File: src/rtl/host_bridge_pkg.sv
// host_bridge_pkg: shared state encoding and default widths for the host
// memory bridge.
package host_bridge_pkg;

    localparam int DEF_DATA_W = 16;
    localparam int DEF_ADDR_W = 16;

    typedef enum logic [2:0] {
        IDLE,
        LOAD,
        KICK,
        RUN,
        DUMP_RD,
        DUMP_CAP,
        DUMP_OUT,
        FIN
    } state_t;

    // States in which the bridge, not the core, masters the data-memory port.
    function automatic logic owns_mem(state_t s);
        return (s == LOAD) || (s == DUMP_RD) || (s == DUMP_CAP) || (s == DUMP_OUT);
    endfunction

endpackage

File: src/rtl/host_addr_gen.sv
// host_addr_gen: word index counter plus base offset. Both the index and the
// resulting address wrap modulo 2^ADDR_W.
module host_addr_gen #(
    parameter int ADDR_W = 16
) (
    input  logic              clk,
    input  logic              RESET,
    input  logic              clr,
    input  logic              inc,
    input  logic [ADDR_W-1:0] base,
    output logic [ADDR_W-1:0] idx,
    output logic [ADDR_W-1:0] addr
);

    // Index counter: clear wins over increment.
    always_ff @(posedge clk) begin
        if (RESET || clr) idx <= '0;
        else if (inc)     idx <= idx + ADDR_W'(1);
    end

    assign addr = base + idx;

endmodule

File: src/rtl/host_mem_bridge.sv
// host_mem_bridge: loads host words into data memory, kicks the core, waits
// for END, then streams the result region back to the host.
// Optional: define HOST_CHECKSUM_EN to add the dump_sum output.
module host_mem_bridge
    import host_bridge_pkg::*;
#(
    parameter int DATA_W     = DEF_DATA_W,
    parameter int ADDR_W     = DEF_ADDR_W,
    parameter int LOAD_BASE  = 0,
    parameter int LOAD_WORDS = 32,
    parameter int DUMP_BASE  = 32,
    parameter int DUMP_WORDS = 16
) (
    input  logic              clk,
    input  logic              RESET,
    input  logic              cmd_go,
    input  logic              load_valid,
    input  logic [DATA_W-1:0] load_data,
    output logic              load_ready,
    output logic              dump_valid,
    output logic [DATA_W-1:0] dump_data,
    input  logic              dump_ready,
    output logic              core_start,
    input  logic              core_end,
    output logic              mem_own,
    output logic              mem_write,
    output logic              mem_read,
    output logic [ADDR_W-1:0] mem_address,
    output logic [DATA_W-1:0] mem_wdata,
    input  logic [DATA_W-1:0] mem_rdata,
    output logic              busy,
    output logic              done
`ifdef HOST_CHECKSUM_EN
    ,
    output logic [DATA_W-1:0] dump_sum
`endif
);

    localparam logic [ADDR_W-1:0] LOAD_BASE_A = ADDR_W'(LOAD_BASE);
    localparam logic [ADDR_W-1:0] DUMP_BASE_A = ADDR_W'(DUMP_BASE);
    localparam logic [ADDR_W-1:0] LOAD_LAST   = ADDR_W'(LOAD_WORDS - 1);
    localparam logic [ADDR_W-1:0] DUMP_LAST   = ADDR_W'(DUMP_WORDS - 1);

    state_t            state, state_nxt;
    logic              idx_clr, idx_inc;
    logic [ADDR_W-1:0] idx, addr, addr_base;
    logic              done_q;
    logic [DATA_W-1:0] dump_q;

    // One shared index serves both phases; only the base changes.
    assign addr_base = (state == LOAD) ? LOAD_BASE_A : DUMP_BASE_A;

    host_addr_gen #(.ADDR_W(ADDR_W)) u_addr (
        .clk   (clk),
        .RESET (RESET),
        .clr   (idx_clr),
        .inc   (idx_inc),
        .base  (addr_base),
        .idx   (idx),
        .addr  (addr)
    );

    // State register.
    always_ff @(posedge clk) begin
        if (RESET) state <= IDLE;
        else       state <= state_nxt;
    end

    // Next state and memory/handshake strobes; the address bus is only driven
    // while a strobe is high so an idle port reads as all zeros.
    always_comb begin
        state_nxt   = state;
        idx_clr     = 1'b0;
        idx_inc     = 1'b0;
        load_ready  = 1'b0;
        mem_write   = 1'b0;
        mem_read    = 1'b0;
        mem_address = '0;
        mem_wdata   = '0;
        core_start  = 1'b0;
        case (state)
            IDLE: begin
                if (cmd_go) begin
                    state_nxt = LOAD;
                    idx_clr   = 1'b1;
                end
            end
            LOAD: begin
                load_ready = 1'b1;
                if (load_valid) begin
                    mem_write   = 1'b1;
                    mem_address = addr;
                    mem_wdata   = load_data;
                    if (idx == LOAD_LAST) begin
                        state_nxt = KICK;
                        idx_clr   = 1'b1;
                    end else begin
                        idx_inc = 1'b1;
                    end
                end
            end
            KICK: begin
                // Unconditional hop to RUN: core_end is not looked at here.
                core_start = 1'b1;
                state_nxt  = RUN;
            end
            RUN: begin
                if (core_end) state_nxt = DUMP_RD;
            end
            DUMP_RD: begin
                mem_read    = 1'b1;
                mem_address = addr;
                state_nxt   = DUMP_CAP;
            end
            DUMP_CAP: state_nxt = DUMP_OUT;
            DUMP_OUT: begin
                if (dump_ready) begin
                    if (idx == DUMP_LAST) begin
                        state_nxt = FIN;
                        idx_clr   = 1'b1;
                    end else begin
                        state_nxt = DUMP_RD;
                        idx_inc   = 1'b1;
                    end
                end
            end
            FIN:     state_nxt = IDLE;
            default: state_nxt = IDLE;
        endcase
    end

    // Completion flag and captured read word.
    always_ff @(posedge clk) begin
        if (RESET) begin
            done_q <= 1'b0;
            dump_q <= '0;
        end else begin
            if (state == IDLE && cmd_go) done_q <= 1'b0;
            else if (state_nxt == FIN)   done_q <= 1'b1;
            if (state == DUMP_CAP) dump_q <= mem_rdata;
        end
    end

    assign mem_own    = owns_mem(state);
    assign busy       = (state != IDLE) && (state != FIN);
    assign done       = done_q;
    assign dump_valid = (state == DUMP_OUT);
    assign dump_data  = dump_q;

`ifdef HOST_CHECKSUM_EN
    // Running sum of the words the host has accepted in this dump.
    always_ff @(posedge clk) begin
        if (RESET || (state == IDLE && cmd_go)) dump_sum <= '0;
        else if (state == DUMP_OUT && dump_ready) dump_sum <= dump_sum + dump_q;
    end
`endif

endmodule

File: config.mk
export PLATFORM = asap7
export DESIGN_NAME = host_mem_bridge
export DESIGN_NICKNAME = d
export VERILOG_FILES = /design/src/rtl/host_bridge_pkg.sv /design/src/rtl/host_addr_gen.sv /design/src/rtl/host_mem_bridge.sv
export SDC_FILE = /design/constraint.sdc
export NUM_CORES = 1
export LEC_CHECK = 0
export BUFFER_PORTS_ARGS = -buffer_cell BUFx2_ASAP7_75t_R
export CORE_MARGIN = 1
export CORE_UTILIZATION = 40
export CORNER = TC
export DETAILED_ROUTE_END_ITERATION = 10
export PLACE_DENSITY = 0.66
export RECOVER_POWER = 100
export SKIP_LAST_GASP = 1
export SLEW_MARGIN = 20
export SYNTH_ARGS = -nofsm -noshare
export SYNTH_HDL_FRONTEND = slang
export SYNTH_SLANG_ARGS = --single-unit
export TNS_END_PERCENT = 30
File: constraint.sdc
# times in ps, capacitances in fF
create_clock -name clk -period 300 [get_ports clk]
set_input_delay 0 -clock clk [delete_from_list [all_inputs] [get_ports clk]]
set_output_delay 0 -clock clk [all_outputs]
set_load 1 [all_outputs]
==> results of run 1 <==
[sequential cells by signal, indices dropped and copies added (netlist names)]
name,count
done,1
state,3
u_addr.idx,16
dump_data,16
[per-layer routing]
layer	share of wire, %	GRT usage, %	vias up
M1	-	-	1219
M2	41	18.4	1479
M3	44	14.3	181
M4	10	2.69	44
M5	4.7	2.90	0
M6	0	0	0
M7	0	0	-
[logic make-up after synthesis]
kind of cell,count (synthesis),synth area share [%]
AO/OA/AOI/OAI,57,20.3
flip-flops,36,32.9
XOR/XNOR,7,3.56
buffers and inverters,56,10.0
AND/OR/NAND/NOR,116,33.3
[placed cells by master, fill, tap and decap left out, types with 2 or more instances in the layout]
master	synthesis	routed
OA211x2	27	27
AOI21x1	4	4
BUFx6f	2	2
XNOR2x2	6	6
DFFHQNx1	36	36
NOR2x1	12	12
AO21x1	9	9
BUFx3	3	29
OR5x1	2	2
OR4x1	6	6
OA21x2	6	6
OR4x2	2	2
NAND2x1	26	26
AND2x2	25	25
AND4x1	4	4
INVx1	38	39
OR3x1	9	9
INVx3	1	2
OAI21x1	8	8
OR2x2	8	8
AND3x1	18	17
BUFx2	10	139
[per-stage QoR]
stage / TNS [ps] / hold slack (ps)
floorplan: -9.03 / -2.76
global placement: 0 / 18.8
detailed placement: 0 / 19.0
CTS: -116 / 0.716
global route: -490 / 1.54
finish: -204 / 3.41
[where the power goes]
| group | internal (µW) | switching [µW] | total (µW) |
|---|---|---|---|
| clock | 65.2 | 50.8 | 116 |
| sequential | 141 | 0.494 | 142 |
| combinational | 26.1 | 18.8 | 44.9 |
[critical path, delay by kind of cell (launching register included)]
| family | cells | cell delay, ps |
|---|---|---|
| and+or+nand+nor | 5 | 155 |
| DFF | 1 | 64 |
| AOI/OAI and AO/OA | 1 | 26 |
| buffers and inverters | 1 | 18 |
[cell type report]
| class | instances | area (µm²) |
|---|---|---|
| clock buffers | 7 | 1.01 |
| clock inverters | 1 | 0.0729 |
| flip-flops and latches | 36 | 10.5 |
| repair buffers | 165 | 12.6 |
| fillers | 453 | 30.3 |
| multi-input cells | 181 | 18.4 |
| inverters | 40 | 1.78 |
| well taps | 64 | 1.87 |
[final timing paths]
| kind | to | slack, ps | cells after the start |
|---|---|---|---|
| worst max-delay path | mem_address[13] | -18 | 7 |
| worst min-delay path | done$_SDFFE_PP0P_ | 3 | 5 |
| worst max register to register | u_addr.idx[2]$_SDFFE_PP0P_ | -13 | 6 |
| worst min register to register | done$_SDFFE_PP0P_ | 52 | 1 |
[repair_timing]
item                                   4_1_cts  5_1_grt
cloned                                       2        0
endpoints found under the hold margin       20        0
gates resized for setup                      7        2
pin swaps                                    6       10
setup buffers                                6        4
setup endpoints to repair                   16       22
hold buffers                                38        0
==> impl_metrics.tcl, run 1 <==
set metrics [dict create \
    synth-warning-count 1 \
    drtIter0Drc 63 \
    worstPathCellList "OR3x1 -> OR2x2 -> OR4x1 -> OR3x1 -> NAND2x1 -> OA211x2 -> BUFx2" \
    synth_top_area_share_pct 32.9 \
    synth_cell_types 32 \
    async_flop_share_pct 0 \
    relSlewSlack_pct 58.5 \
    critPathSlowestCell "DFFHQNx1" \
    p_leak_uw 0.0513 \
    ys_seq_area_share_pct 32.9 \
    h-tree-depth 2 \
    wl_per_cell_um 1.54 \
    cts_tree "built" \
    synthTopCellsByArea "DFFHQNx1 (33%), OA211x2 (9.9%), NAND2x1 (7.1%)" \
    synthToLayoutAreaGrowth_pct 44.8 \
    synth_fp_nets 310 \
    synth_ff_type "DFFHQNx1" \
    synth_seq_cells 36 \
    synth_largest_area_cell "DFFHQNx1" \
    cp_slowest_stage_delay_ps 64 \
    cp.required_ps 300 \
    route.detailed.drc 0 \
    period_share_pct 106 \
    finalNetCount 467 \
    fin_worst_skew_ps 4.98 \
    gr-total-overflow 0 \
    timing.fmax_mhz 3150 \
    coreArea_um2 76.5 \
    peakVddDrop_mv 2.49 \
    drv_slew 0 \
    worst_setup_path_end_kind "output port" \
    clockBufferDepth 2 \
    post-route-util_pct 60.4 \
    initial_core_util_pct 41.7 \
    crit_arrival_ps 318 \
    setup_violations 23 \
    worst_path_most_repeated_cell "OR3x1" \
    outcome "finished with violations" \
    dp_slack_ps 3.92 \
    syn_area_um2 31.9 \
    grt_start_max_net_pins 33 \
    rsz0062_at_grt "true" \
    m3_length_um 333 \
    dr_total_vias 2923 \
    rows 32 \
    drtAntennaViolNets 0 \
    die_w_um 10.9 \
    dr.pass1.iters 3 \
    total_power_uw 303 \
    cts_made_buffers 5 \
    ioPinCount 94 \
    grt_pass1_wl_um 1250 \
    antenna_cells 0 \
    grtUsageTotal_pct 7.84 \
    synthTopCellsByCount "INVx1 (38), DFFHQNx1 (36), OA211x2 (27), NAND2x1 (26), AND2x2 (25)" \
    cap_violations 0 \
    synth.most_common_cell "INVx1" \
    stdcell_count 494 \
    port_buffers 93 \
    finalInstanceArea_um2 46.2 \
    min_from "cmd_go" \
    gp_congestion 0.537 \
    dr_wl_m4_um 76 \
    worstPathMaxFanout 4 \
    violations "negative setup slack" \
    clock-sinks 36 \
    dp.cells 436 \
    dieArea_um2 120 \
    drive_above_1_share_pct 59.3 \
    hold_violations 0 \
    worst_slack_ps -17.8 \
    postSynthAreaPerCell_um2 0.117 \
    cts-root-buf "BUFx2" \
    period_needed_ps 318 \
    path_class "reg2out" \
    dpl-instance-area_um2 41.2 \
    wl_um 762 \
    wl_m2_um 316 \
    via_per_inst 5.92 \
    dp_hpwl_um 555 \
    clk_pin_slew_ps 37 \
    grt_pass1_vias 2817 \
    cellPowerDensity_nw_per_um2 6550 \
    die_h_um 10.9 \
    synthCells 272 \
    hold_class "in2reg" \
    timing.rr.start "u_addr.idx[9]$_SDFFE_PP0P_" \
    cp-start-kind "flip-flop" \
    cp-startpoint "u_addr.idx[7]$_SDFFE_PP0P_" \
    worst_pin_slew_ps 133 \
    clk_latency_ps 53 \
]
No activity file was read; power rests on OpenSTA's default activity.
==> run 2: changes to the inputs <==
--- a/config.mk
+++ b/config.mk
@@ -10,7 +10,7 @@
 export CORE_UTILIZATION = 40
 export CORNER = TC
 export DETAILED_ROUTE_END_ITERATION = 10
-export PLACE_DENSITY = 0.66
+export PLACE_DENSITY = 0.77
 export RECOVER_POWER = 100
 export SKIP_LAST_GASP = 1
 export SLEW_MARGIN = 20
==> run 2 against run 1 <==
- the run still ends with negative setup slack unresolved
- fmax shrank 2.0%
- combinational power grew 3%
- critical path depth is the same
- via count grew 2.4%
- sequential cell count is the same
- largest power group unchanged
- highest routed layer unchanged
==> impl_metrics.tcl, run 2 (same netlist as run 1, synthesis figures left out) <==
set metrics [dict create \
    outcome "finished with violations" \
    violations "negative setup slack" \
    m3_length_um 382 \
    hold_violations 0 \
    wl_um 787 \
    wl_m2_um 291 \
    cap_violations 0 \
    peakVddDrop_mv 1.60 \
    rows 32 \
    cellPowerDensity_nw_per_um2 5740 \
    gr-total-overflow 0 \
    wl_per_cell_um 1.56 \
    layout_commonest_cell "BUFx2" \
    hold_class "in2reg" \
    total_power_uw 268 \
    timing.fmax_mhz 3080 \
    cp-start-kind "flip-flop" \
    p_leak_uw 0.0519 \
    clock-sinks 36 \
    clk_pin_slew_ps 35 \
    cts-root-buf "BUFx2" \
    dr.pass1.iters 2 \
    rsz0062_at_grt "true" \
    clk_latency_ps 53 \
    die_h_um 10.9 \
    via_per_inst 5.95 \
    ff_latch_area_um2 10.5 \
    crit_arrival_ps 324 \
    worst_pin_slew_ps 131 \
    final.setup.tns_ps -120 \
    worst_setup_path_end_kind "output port" \
    dp.cells 438 \
    initial_core_util_pct 41.7 \
    route.detailed.drc 0 \
    h-tree-depth 2 \
    stdcell_count 503 \
    drive_above_1_share_pct 60.1 \
    dieArea_um2 120 \
    gp_congestion 0.544 \
    synthToLayoutAreaGrowth_pct 46.2 \
    dr_total_vias 2992 \
    coreArea_um2 76.5 \
    multi_input_area_um2 18.5 \
    clockBufferDepth 2 \
    cts_made_buffers 5 \
    fin_worst_skew_ps 6.35 \
    drtAntennaViolNets 0 \
    drtIter0Drc 49 \
    drv_slew 0 \
    path_class "reg2out" \
    layout_common_cells "BUFx2 (141), BUFx3 (39), INVx1 (38), DFFHQNx1 (36), OA211x2 (27)" \
    grt_pass1_vias 2816 \
    period_share_pct 108 \
    setup_violations 15 \
    finalInstanceArea_um2 46.7 \
    grtUsageTotal_pct 7.87 \
    dp_hpwl_um 567 \
    relSlewSlack_pct 59.0 \
    worstPathMaxFanout 4 \
    period_needed_ps 324 \
    fillCellCount 391 \
    antenna_cells 0 \
    grt_pass1_wl_um 1250 \
    worst_slack_ps -24.3 \
    grt_start_max_net_pins 33 \
    cts_tree "built" \
    port_buffers 93 \
    die_w_um 10.9 \
    rrSetupSlack_ps -2 \
    dr_wl_m4_um 75 \
    cp.required_ps 300 \
    post-route-util_pct 61.0 \
    ioPinCount 94 \
    dpl-instance-area_um2 41.4 \
    finalNetCount 477 \
]
-- run 2: changes by cell type in the layout (fill, tap and decap cells not counted), sizes merged --
cell,delta
INV,-1
BUF,+10
OA221,+1
OR2,-1
-- run 2: worst paths after layout --
check	end	depth (start not counted)	start
worst min register to register	done$_SDFFE_PP0P_	1	done$_SDFFE_PP0P_
worst max register to register	u_addr.idx[0]$_SDFFE_PP0P_	7	u_addr.idx[7]$_SDFFE_PP0P_
worst min-delay path	state[1]$_SDFF_PP0_	5	RESET
worst max-delay path	mem_address[13]	7	u_addr.idx[7]$_SDFFE_PP0P_
-- run 2: timing repair --
item,CTS,global route
endpoints found under the hold margin,20,2
resized for setup,7,0
setup buffers,15,5
endpoints found under the setup margin,15,23
cloned,0,1
hold buffers,36,2
pin swaps,10,11
-- run 2: through the flow --
stage	hold slack, ps	setup WS [ps]
2_1_floorplan	-2.76	-6.25
3_5_place_dp	19.0	9.45
3_3_place_gp	18.4	14.2
5_1_grt	4.51	-33.3
4_1_cts	0.0874	-23.4
6_report	5.24	-24.3
-- run 2: where the power goes --
part	switching [µW]	internal (µW)
Combinational	19.1	26.9
Clock	45.8	34.2
Sequential	0.455	141
Total	65.3	203
-- run 2: critical path: stages, from the launching register on --
cell,delay [ps]
DFFHQNx1,60
OR3x1,37
OR2x2,27
OR4x1,49
OR3x1,39
NAND2x1,14
OA211x2,27
BUFx2,19
-- run 2: area by class of cell --
type / count / share of cell area, %
inverter: 40 / 3.84
multi-input combinational: 181 / 39.6
tap: 64 / 4.00
sequential: 36 / 22.5
timing repair buffer: 175 / 28.7
clock buffer: 7 / 1.37
-- run 2: routing by layer --
metal	GRT usage, %	vias to the layer above	part of all wire (%)
M7	0	-	0
M4	2.09	52	9.5
M1	-	1241	-
M2	17.2	1515	37
M5	3.28	0	4.8
M3	15.7	184	49
M6	0	0	0
